--- src/rtl/dll_shift_scheduler_pkg.sv ---
// Shared widths, limits and tag range helper for the DLL shift scheduler.
package dll_shift_scheduler_pkg;

    // Widths inherited from the DLL and channel blocks.
    localparam int CHANNEL_ID_WIDTH    = 4;
    localparam int DLL_SHIFT_WIDTH     = 8;

    // Scheduler defaults.
    localparam int DLL_SCHED_NUM_CHAN  = 16;
    localparam int DLL_SCHED_ACC_WIDTH = 10;   // must be >= DLL_SHIFT_WIDTH+2
    localparam int DLL_SCHED_SAT_MAX   = 300;  // must be < 2**(ACC_WIDTH-1)

    // True when a tag addresses a real channel entry.
    function automatic logic tag_in_range(input int tag, input int num_chan);
        return (tag >= 0) && (tag < num_chan);
    endfunction

endpackage

--- src/rtl/dll_shift_scheduler_sat_add.sv ---
// Combinational signed add with symmetric clamp to +/-SAT_MAX.
// The sum is formed one bit wider than the operands so it can never wrap
// before the clamp decision is made.
module dll_sat_add
    import dll_shift_scheduler_pkg::*;
#(
    parameter int ACC_W   = DLL_SCHED_ACC_WIDTH,
    parameter int SAT_MAX = DLL_SCHED_SAT_MAX
) (
    input  logic signed [ACC_W-1:0] i_a,
    input  logic signed [ACC_W-1:0] i_b,
    output logic signed [ACC_W-1:0] o_sum,
    output logic                    o_clamp_active
);

    localparam logic signed [ACC_W:0] L_POS = (ACC_W+1)'(SAT_MAX);
    localparam logic signed [ACC_W:0] L_NEG = -L_POS;

    logic signed [ACC_W:0] w_wide;

    // Widen, add, then clamp to the symmetric ceiling.
    always_comb begin
        w_wide         = {i_a[ACC_W-1], i_a} + {i_b[ACC_W-1], i_b};
        o_sum          = w_wide[ACC_W-1:0];
        o_clamp_active = 1'b0;
        if (w_wide > L_POS) begin
            o_sum          = L_POS[ACC_W-1:0];
            o_clamp_active = 1'b1;
        end else if (w_wide < L_NEG) begin
            o_sum          = L_NEG[ACC_W-1:0];
            o_clamp_active = 1'b1;
        end
    end

endmodule

--- src/rtl/dll_shift_scheduler.sv ---
// Per-channel pending-shift store between the DLL and the code generators.
// Each DLL result is folded into its channel's saturating accumulator; a
// channel's apply request returns the accumulated shift (sign/magnitude) one
// cycle later and clears the entry.
// Handshake: apply_req/apply_req_tag are sampled on a rising edge; the
// response (apply_valid plus fields) is registered and held for exactly the
// following cycle. Every request with reset low gets exactly one response;
// there is no back-pressure, so one request per cycle is accepted.
module dll_shift_scheduler
    import dll_shift_scheduler_pkg::*;
#(
    parameter int NUM_CHAN = DLL_SCHED_NUM_CHAN,
    parameter int CHAN_W   = CHANNEL_ID_WIDTH,
    parameter int SHIFT_W  = DLL_SHIFT_WIDTH,
    parameter int ACC_W    = DLL_SCHED_ACC_WIDTH,
    parameter int SAT_MAX  = DLL_SCHED_SAT_MAX
) (
    input  logic               clk,
    input  logic               global_reset,
    input  logic               result_ready,
    input  logic [CHAN_W-1:0]  result_tag,
    input  logic               shift_direction,
    input  logic [SHIFT_W-1:0] shift_amount,
    input  logic               flush,
    input  logic [CHAN_W-1:0]  flush_tag,
    input  logic               apply_req,
    input  logic [CHAN_W-1:0]  apply_req_tag,
    output logic               apply_valid,
    output logic [CHAN_W-1:0]  apply_tag,
    output logic               apply_dir,
    output logic [ACC_W-2:0]   apply_amount,
    output logic               apply_pending,
    output logic               apply_sat
);

    // Entry storage: flops, so a read and a write of one tag can share a cycle.
    logic signed [ACC_W-1:0] r_acc [NUM_CHAN];
    logic [NUM_CHAN-1:0]     r_pend;
    logic [NUM_CHAN-1:0]     r_sat;

    logic                    r_apply_valid;
    logic [CHAN_W-1:0]       r_apply_tag;
    logic                    r_apply_dir;
    logic [ACC_W-2:0]        r_apply_amount;
    logic                    r_apply_pending;
    logic                    r_apply_sat;

    logic                    w_res_hit;
    logic                    w_app_hit;
    logic                    w_app_flushed;
    logic                    w_same_tag;
    logic [ACC_W-1:0]        w_amt_ext;
    logic signed [ACC_W-1:0] w_delta;
    logic signed [ACC_W-1:0] w_res_cur_acc;
    logic signed [ACC_W-1:0] w_add_a;
    logic signed [ACC_W-1:0] w_sum;
    logic                    w_clamp;
    logic signed [ACC_W-1:0] w_app_acc;
    logic                    w_app_pend;
    logic                    w_app_sat;
    logic [ACC_W-2:0]        w_app_mag;

    // Qualify the three request ports; a flush of the same tag kills the result.
    always_comb begin
        w_app_hit     = apply_req && tag_in_range(int'(apply_req_tag), NUM_CHAN);
        w_app_flushed = flush && (flush_tag == apply_req_tag);
        w_res_hit     = result_ready && tag_in_range(int'(result_tag), NUM_CHAN)
                        && !(flush && (flush_tag == result_tag));
        w_same_tag    = w_app_hit && (apply_req_tag == result_tag);
        w_amt_ext     = {{(ACC_W-SHIFT_W){1'b0}}, shift_amount};
        w_delta       = shift_direction ? -$signed(w_amt_ext) : $signed(w_amt_ext);
    end

    // Read muxes for the result and apply tags (out-of-range reads give zero).
    always_comb begin
        w_res_cur_acc = '0;
        w_app_acc     = '0;
        w_app_pend    = 1'b0;
        w_app_sat     = 1'b0;
        for (int i = 0; i < NUM_CHAN; i++) begin
            if (result_tag == CHAN_W'(i)) begin
                w_res_cur_acc = r_acc[i];
            end
            if (apply_req_tag == CHAN_W'(i)) begin
                w_app_acc  = r_acc[i];
                w_app_pend = r_pend[i];
                w_app_sat  = r_sat[i];
            end
        end
    end

    // A result landing on an entry that is being read this cycle starts from zero.
    always_comb begin
        w_add_a   = w_same_tag ? '0 : w_res_cur_acc;
        w_app_mag = w_app_acc[ACC_W-1] ? (ACC_W-1)'(-w_app_acc) : w_app_acc[ACC_W-2:0];
    end

    dll_sat_add #(
        .ACC_W   (ACC_W),
        .SAT_MAX (SAT_MAX)
    ) u_sat_add (
        .i_a            (w_add_a),
        .i_b            (w_delta),
        .o_sum          (w_sum),
        .o_clamp_active (w_clamp)
    );

    // Entry update: flush beats result, result beats a plain read-clear.
    always_ff @(posedge clk) begin
        if (global_reset) begin
            for (int i = 0; i < NUM_CHAN; i++) begin
                r_acc[i]  <= '0;
                r_pend[i] <= 1'b0;
                r_sat[i]  <= 1'b0;
            end
        end else begin
            for (int i = 0; i < NUM_CHAN; i++) begin
                if (flush && (flush_tag == CHAN_W'(i))) begin
                    r_acc[i]  <= '0;
                    r_pend[i] <= 1'b0;
                    r_sat[i]  <= 1'b0;
                end else if (w_res_hit && (result_tag == CHAN_W'(i))) begin
                    r_acc[i]  <= w_sum;
                    r_pend[i] <= 1'b1;
                    r_sat[i]  <= (w_same_tag ? 1'b0 : r_sat[i]) | w_clamp;
                end else if (w_app_hit && (apply_req_tag == CHAN_W'(i))) begin
                    r_acc[i]  <= '0;
                    r_pend[i] <= 1'b0;
                    r_sat[i]  <= 1'b0;
                end
            end
        end
    end

    // Registered response: pre-clear contents, or zeros for flushed/invalid tags.
    always_ff @(posedge clk) begin
        if (global_reset || !apply_req) begin
            r_apply_valid   <= 1'b0;
            r_apply_tag     <= '0;
            r_apply_dir     <= 1'b0;
            r_apply_amount  <= '0;
            r_apply_pending <= 1'b0;
            r_apply_sat     <= 1'b0;
        end else begin
            r_apply_valid <= 1'b1;
            r_apply_tag   <= apply_req_tag;
            if (w_app_hit && !w_app_flushed) begin
                r_apply_dir     <= w_app_acc[ACC_W-1];
                r_apply_amount  <= w_app_mag;
                r_apply_pending <= w_app_pend;
                r_apply_sat     <= w_app_sat;
            end else begin
                r_apply_dir     <= 1'b0;
                r_apply_amount  <= '0;
                r_apply_pending <= 1'b0;
                r_apply_sat     <= 1'b0;
            end
        end
    end

    assign apply_valid   = r_apply_valid;
    assign apply_tag     = r_apply_tag;
    assign apply_dir     = r_apply_dir;
    assign apply_amount  = r_apply_amount;
    assign apply_pending = r_apply_pending;
    assign apply_sat     = r_apply_sat;

endmodule
--- config.mk ---
export PLATFORM = ihp-sg13g2
export DESIGN_NAME = dll_shift_scheduler
export DESIGN_NICKNAME = d
export VERILOG_FILES = /design/src/rtl/dll_shift_scheduler_pkg.sv /design/src/rtl/dll_shift_scheduler_sat_add.sv /design/src/rtl/dll_shift_scheduler.sv
export SDC_FILE = /design/constraint.sdc
export NUM_CORES = 1
export LEC_CHECK = 0
export BUFFER_PORTS_ARGS = -buffer_cell sg13g2_buf_4
export CORE_ASPECT_RATIO = 1.25
export CORE_MARGIN = 20
export CORE_UTILIZATION = 55
export DETAILED_ROUTE_END_ITERATION = 6
export MAX_ROUTING_LAYER = Metal4
export PLACE_DENSITY = 0.83
export SETUP_SLACK_MARGIN = 0.3
export SYNTH_ARGS = -nofsm -noshare
export SYNTH_HDL_FRONTEND = slang
export SYNTH_SLANG_ARGS = --single-unit
--- constraint.sdc ---
create_clock -name clk -period 2.98 [get_ports clk]
set_input_delay 0.745 -clock clk [delete_from_list [all_inputs] [get_ports clk]]
set_output_delay 0.745 -clock clk [all_outputs]
set_load 0.02 [all_outputs]
==> results of run 1 <==
## state kept, by name, summed over array words and instances (netlist names)
| name | flops |
|---|---|
| apply_valid | 1 |
| r_pend | 16 |
| apply_sat | 1 |
| apply_pending | 1 |
| apply_amount | 9 |
| r_sat | 16 |
| apply_dir | 1 |
| r_acc | 160 |
| apply_tag | 4 |
## through the flow
step / TNS [ps] / setup WS [ps] / total power [mW] / hold slack, ps
after CTS: 0 / 25.3 / 7.11 / 292
final: -21320 / -222 / 7.24 / 292
after global placement: -48180 / -395 / 4.71 / 273
after global routing: -33130 / -303 / 7.35 / 308
after detailed placement: -63430 / -502 / 4.72 / 279
after floorplan: 0 / 40.5 / 4.38 / 263
## how the worst min path moves through the flow
stage                                         to  slack [ps]  depth (start not counted)
after global routing      r_sat[15]$_SDFFE_PP0P_         310                          2
after CTS                 r_sat[13]$_SDFFE_PP0P_         290                          2
after floorplan            r_sat[2]$_SDFFE_PP0P_         260                          2
after detailed placement   r_sat[8]$_SDFFE_PP0P_         280                          2
after global placement    r_sat[13]$_SDFFE_PP0P_         270                          2
final                     r_sat[15]$_SDFFE_PP0P_         290                          2
## metal layers
| metal | track usage [%] | wire length (um) | up-vias |
|---|---|---|---|
| Metal1 | - | - | 6391 |
| Metal2 | 37.8 | 30400 | 6731 |
| Metal3 | 21.4 | 28500 | 1737 |
| Metal4 | 4.91 | 14200 | 0 |
| Metal5 | - | 0 | - |
## logic make-up (layout without fill, tap and decap cells)
group / count (synthesis) / after routing
AND/OR/NAND/NOR: 601 / 601
AO/OA/AOI/OAI: 422 / 422
flip-flops: 209 / 209
buffers and inverters: 179 / 545
XOR/XNOR: 44 / 44
multiplexers: 37 / 37
other: 1 / 209
## cell usage in the layout, fill, tap and decap left out, drive strengths merged
cell type  instances
or4                4
o21ai            191
and3              10
tiehi            209
mux4               3
mux2              34
nand3             60
a21oi             48
xnor2             22
or2               15
nor4              11
nand4             41
or3                2
nor3              28
nand2b            16
a22oi            136
and4               8
buf              488
nor2b             32
a21o              24
dfrbpq           209
nand2            240
a221oi            23
inv               57
nand3b            11
xor2              22
and2              38
nor2              85
## power groups by stage
stage / Combinational [mW] / Sequential (mW) / Clock, mW
3_3_place_gp: 0.797 / 3.91 / 0
3_5_place_dp: 0.810 / 3.91 / 0
5_1_grt: 1.03 / 3.88 / 2.44
4_1_cts: 0.896 / 3.88 / 2.33
2_1_floorplan: 0.475 / 3.90 / 0
6_report: 0.994 / 3.88 / 2.37
## timing repair
item                                    CTS  global route
endpoints found under the hold margin     0             0
pin swaps                                48            29
resized for setup                        60            24
setup buffers                            41            14
endpoints found under the setup margin  175           176
## synth_stat cells, types with 28 or more instances
cell	number
mux2_1	34
dfrbpq_1	209
nor2_1	82
inv_1	55
nand4_1	41
and2_1	38
nand2_1	240
a21oi_1	45
nand3_1	60
nor2b_1	32
a22oi_1	136
buf_2	28
buf_1	73
o21ai_1	191
## critical path, cell delays in order
cell      delay [ps]
buf_8             80
buf_16            80
buf_2            120
nand2b_1         100
nand3_1           50
nand4_1          240
nand3_1          160
buf_1            120
nand2_1           80
a22oi_1          160
nand3_1          160
buf_1            120
o21ai_1          170
xnor2_1          210
a21oi_2          130
buf_2            110
and2_2           100
nor3_2           150
buf_8            130
buf_16            80
o21ai_1           80
## area by class of cell
| class | count | area share [%] |
|---|---|---|
| tie cells | 209 | 5.17 |
| clock inverters | 1 | 0.0185 |
| inverters | 56 | 1.05 |
| repair buffers | 454 | 16.5 |
| multi-input cells | 1104 | 37.4 |
| clock buffers | 34 | 4.88 |
| flip-flops and latches | 209 | 34.9 |
==> impl_metrics.toml, run 1 <==
[logic_synthesis]
muxShareOfSynthArea_pct = 3.23
syn_inst = 1493
synth_largest_area_cell = "dfrbpq_1"
synth-simple-area-share_pct = 22.8
synth_warnings = 1
synth_area_leaders = "dfrbpq_1 (45%), nand2_1 (7.7%), o21ai_1 (7.7%)"
synth_xor_area_share_pct = 2.82
syn-cell-area_mm2 = 0.0226
synth_comb_area_leader = "simple AND/OR/NAND/NOR gates"
synth_compound_gate_area_share_pct = 19.0
post_synth_num_cell_types = 38
synth_area_per_cell_um2 = 15.1
netlist.area_leader.share_pct = 45.3
synthFlopType = "dfrbpq_1"
seq_area_frac_synth_pct = 45.3
synth-seq-cells = 209

[final_layout]
utilization_pct = 72.7
nets = 2092
syn_to_final_growth_pct = 29.7
fillers = 1683
finalInstanceArea_mm2 = 0.0293
antenna_cells = 0
fin_cells = 2067
multi_input_area_mm2 = 0.0110
register_area_mm2 = 0.0102
final_layout_size_suffix_gt1_share_pct = 12.3

[cts]
cts_num_sinks = 209
clock_latency_ps = 310
cts_buffers = 32
hold_buffers = 0
cts_tree = "done"
cts.reportedPaths.clkPinSlew_ps = 30
htree_levels = 2
root_buffer = "buf_8"
cts.path.max_buffers = 3

[grt]
grt_pass1_wl_mm = 103
grt_overflow_total = 0
antenna_found_initial = 0
grt.total_usage_pct = 21.4
grt_max_degree = 9
grt_pass1_vias = 13500

[placed_design]
place_congestion = 0.870
post-place-cells = 1977
dpl_cell_area_mm2 = 0.0269
portBuffers = 42
hpwl_mm = 54.1

[pwr]
p_seq_share_pct = 53.6
total_leakage_power_nw = 926
ir_worst_vdd_mv = 9.17
clock_power_share_pct = 32.7
internal_power_mw = 5.81
power_frac_comb_pct = 13.7
p_sw_share_pct = 19.8
power_density_mw_per_mm2 = 247
switching_power_mw = 1.43

[route]
routedWlPerCell_um = 35.4
finalWirelength_mm = 73.1
drc = 0
drt_iter0_drc = 2040
vias_per_cell = 7.19
dr.pass1.iters = 6
vias = 14900
ant_nets = 0

[setup_path]
regToRegStartpoint = "r_acc[1][63]$_SDFFCE_PP0P_"
worstPathRequired_ps = 3150
ff2ff_setup_slack_ps = 180
ff2ff_path_depth = 19
worstSetupEndpointType = "flip-flop"
arrival_ps = 3370
setup.worst_path.end = "r_acc[0][12]$_SDFFCE_PP0P_"
worstPathMaxFanout = 8
rr_endpoint = "r_acc[0][12]$_SDFFCE_PP0P_"
path_class = "in2reg"
critical_path.startpoint = "result_tag[1]"
worstSetupStartpointType = "primary input"

[timing]
hold_violations = 0
fmax_ghz = 0.312
rsz0062_at_grt = "yes"
min_period_over_period_pct = 107
worstMarginPinSlew_ps = 696
drv_fanout = 0
maxSlewViolCount = 0
worst_slack_ps = -222
max_slew_margin_pct = 72.2
skew_ps = 16.5
setup_violations = 160
min_period_ps = 3200

[die]
die-area_mm2 = 0.0590
die_w_um = 221
start_util_pct = 56.0
core.rowCount = 59
core_mm2 = 0.0404
io_pins = 43
tap_cells = 0
die_h_um = 267

[hold_path]
hold_class = "reg2reg"
hp-start = "r_sat[15]$_SDFFE_PP0P_"

[outcome]
status = "finished with violations"
violations = "setup timing"

[flow_run]
cap_violations = 0
No activity file was read; power rests on OpenSTA's default activity.
==> run 2: changes to the inputs <==
- CELL_PAD_IN_SITES_DETAIL_PLACEMENT: unset -> 0
- CELL_PAD_IN_SITES_GLOBAL_PLACEMENT: unset -> 2
- CORE_UTILIZATION: 55 -> 38
- PLACE_DENSITY: 0.83 -> 0.85
- clock period: 2.98 -> 2.8 ns (I/O delays scaled with it)
==> impl_metrics.toml, run 2 (synthesis gave the netlist of run 1 again) <==
[outcome]
status = "finished with violations"
violations = "setup timing"

[timing]
fmax_ghz = 0.331
rsz0062_at_grt = "yes"
setup_violations = 160
skew_ps = 19.6
maxSlewViolCount = 0
min_period_over_period_pct = 108
worst_slack_ps = -217
worstMarginPinSlew_ps = 561
max_slew_margin_pct = 77.6
drv_fanout = 0
min_period_ps = 3020
hold_violations = 0

[die]
core_mm2 = 0.0585
tap_cells = 0
start_util_pct = 38.7
die_h_um = 313
io_pins = 43
die_w_um = 258
die-area_mm2 = 0.0808
core.rowCount = 71

[route]
routedWlPerCell_um = 35.5
finalWirelength_mm = 76.3
ant_nets = 0
vias = 14100
vias_per_cell = 6.53
dr.pass1.iters = 5
drt_iter0_drc = 1358
drc = 0

[final_layout]
finalInstanceArea_mm2 = 0.0309
nets = 2178
fillers = 3353
final_cell_mix = "buf_1 (316), nand2_1 (233), dfrbpq_1 (209), tiehi (209), o21ai_1 (191)"
largestRegisters = "r_acc: 160 flops, r_pend: 16 flops, r_sat: 16 flops"
final_common_cell = "buf_1"
multi_input_area_mm2 = 0.0110
antenna_cells = 0
largest_register = "r_acc"
largest_reg_flops = 160
register_area_mm2 = 0.0102
final_layout_size_suffix_gt1_share_pct = 14.7
syn_to_final_growth_pct = 36.8

[cts]
clock_latency_ps = 320
hold_buffers = 0
cts.path.max_buffers = 3
cts_buffers = 32
cts_tree = "done"
htree_levels = 2
root_buffer = "buf_8"
cts_num_sinks = 209
cts.reportedPaths.clkPinSlew_ps = 30

[setup_path]
worstPathRequired_ps = 2970
path_class = "in2reg"
worstPathMaxFanout = 8
ff2ff_setup_slack_ps = 160
arrival_ps = 3190
worstSetupStartpointType = "primary input"
worstSetupEndpointType = "flip-flop"

[pwr]
total_leakage_power_nw = 1920
power_density_mw_per_mm2 = 254
ir_worst_vdd_mv = 10.1

[grt]
grt_pass1_wl_mm = 108
grt.total_usage_pct = 16.8
grt_pass1_vias = 13400
grt_max_degree = 9
grt_overflow_total = 0
antenna_found_initial = 0

[placed_design]
dpl_cell_area_mm2 = 0.0276
place_congestion = 0.761
portBuffers = 42
dp_slack_ps = -668
hpwl_mm = 61.6

[flow_run]
cap_violations = 0

[hold_path]
hold_class = "reg2reg"
## run 2: changes by cell type in the layout (fill, tap and decap cells not counted), moves of 4 or more
cell    before  now
nor3_1      22   18
buf_1      281  316
buf_8       46   66
buf_2       69   77
buf_4       53   63
buf_16      39   52
nor3_2       6   10
## run 2: final timing paths
path / depth (start not counted) / to / start
worst max-delay path: 24 / r_acc[1][52]$_SDFFCE_PP0P_ / result_tag[2]
worst min-delay path: 2 / r_sat[8]$_SDFFE_PP0P_ / r_sat[8]$_SDFFE_PP0P_
worst min register to register: 2 / r_sat[8]$_SDFFE_PP0P_ / r_sat[8]$_SDFFE_PP0P_
worst max register to register: 22 / r_acc[1][52]$_SDFFCE_PP0P_ / r_acc[0][62]$_SDFFCE_PP0P_
## run 2: metal layers
layer | global-route usage, % | up-vias | routed length (um)
Metal1 | - | 6571 | -
Metal2 | 28.7 | 6556 | 34700
Metal3 | 19.0 | 925 | 32800
Metal4 | 2.13 | 0 | 8870
Metal5 | - | - | 0
## run 2: where the power goes
part | internal (mW) | switching, mW
Sequential | 4.10 | 0.0277
Clock | 1.63 | 0.912
Combinational | 0.584 | 0.612
## run 2: critical path: stages
cell	delay [ps]
buf_16	70
buf_8	70
nor2b_2	100
buf_8	80
buf_8	70
nand4_1	40
and4_1	200
nand3_1	240
nand3_1	130
buf_1	90
buf_1	80
nand2_2	50
a221oi_1	130
o21ai_1	140
a22oi_1	130
buf_2	120
buf_2	90
nor2b_2	100
o21ai_1	60
buf_2	100
nor3_2	130
buf_8	130
buf_16	80
o21ai_1	60
## run 2: cell type report
| class | count | share of cell area (%) |
|---|---|---|
| Clock inverter | 1 | 0.0176 |
| Inverter | 56 | 1.02 |
| Tie cell | 209 | 4.90 |
| Timing Repair Buffer | 540 | 20.6 |
| Sequential cell | 209 | 33.1 |
| Clock buffer | 34 | 4.63 |
| Multi-Input combinational cell | 1104 | 35.7 |
## run 2: metrics by stage
step / util [%] / std cells / hold WS [ps] / setup TNS (ps) / total power [mW]
after global placement: 47.1 / 2060 / 276 / -98170 / 5.07
after detailed placement: 47.1 / 2060 / 282 / -101310 / 5.07
final: 52.9 / 2153 / 286 / -25180 / 7.87
after global routing: 52.9 / 2153 / 299 / -45820 / 8.04
after CTS: 51.7 / 2133 / 288 / -10030 / 7.77
after floorplan: - / 1701 / 263 / -3340 / 4.66
## run 2: what timing repair did
action	CTS	global route
setup buffers	38	20
setup endpoints to repair	187	181
resized for setup	107	66
pin swaps	50	57
hold endpoints to repair	0	0
gates cloned	0	0
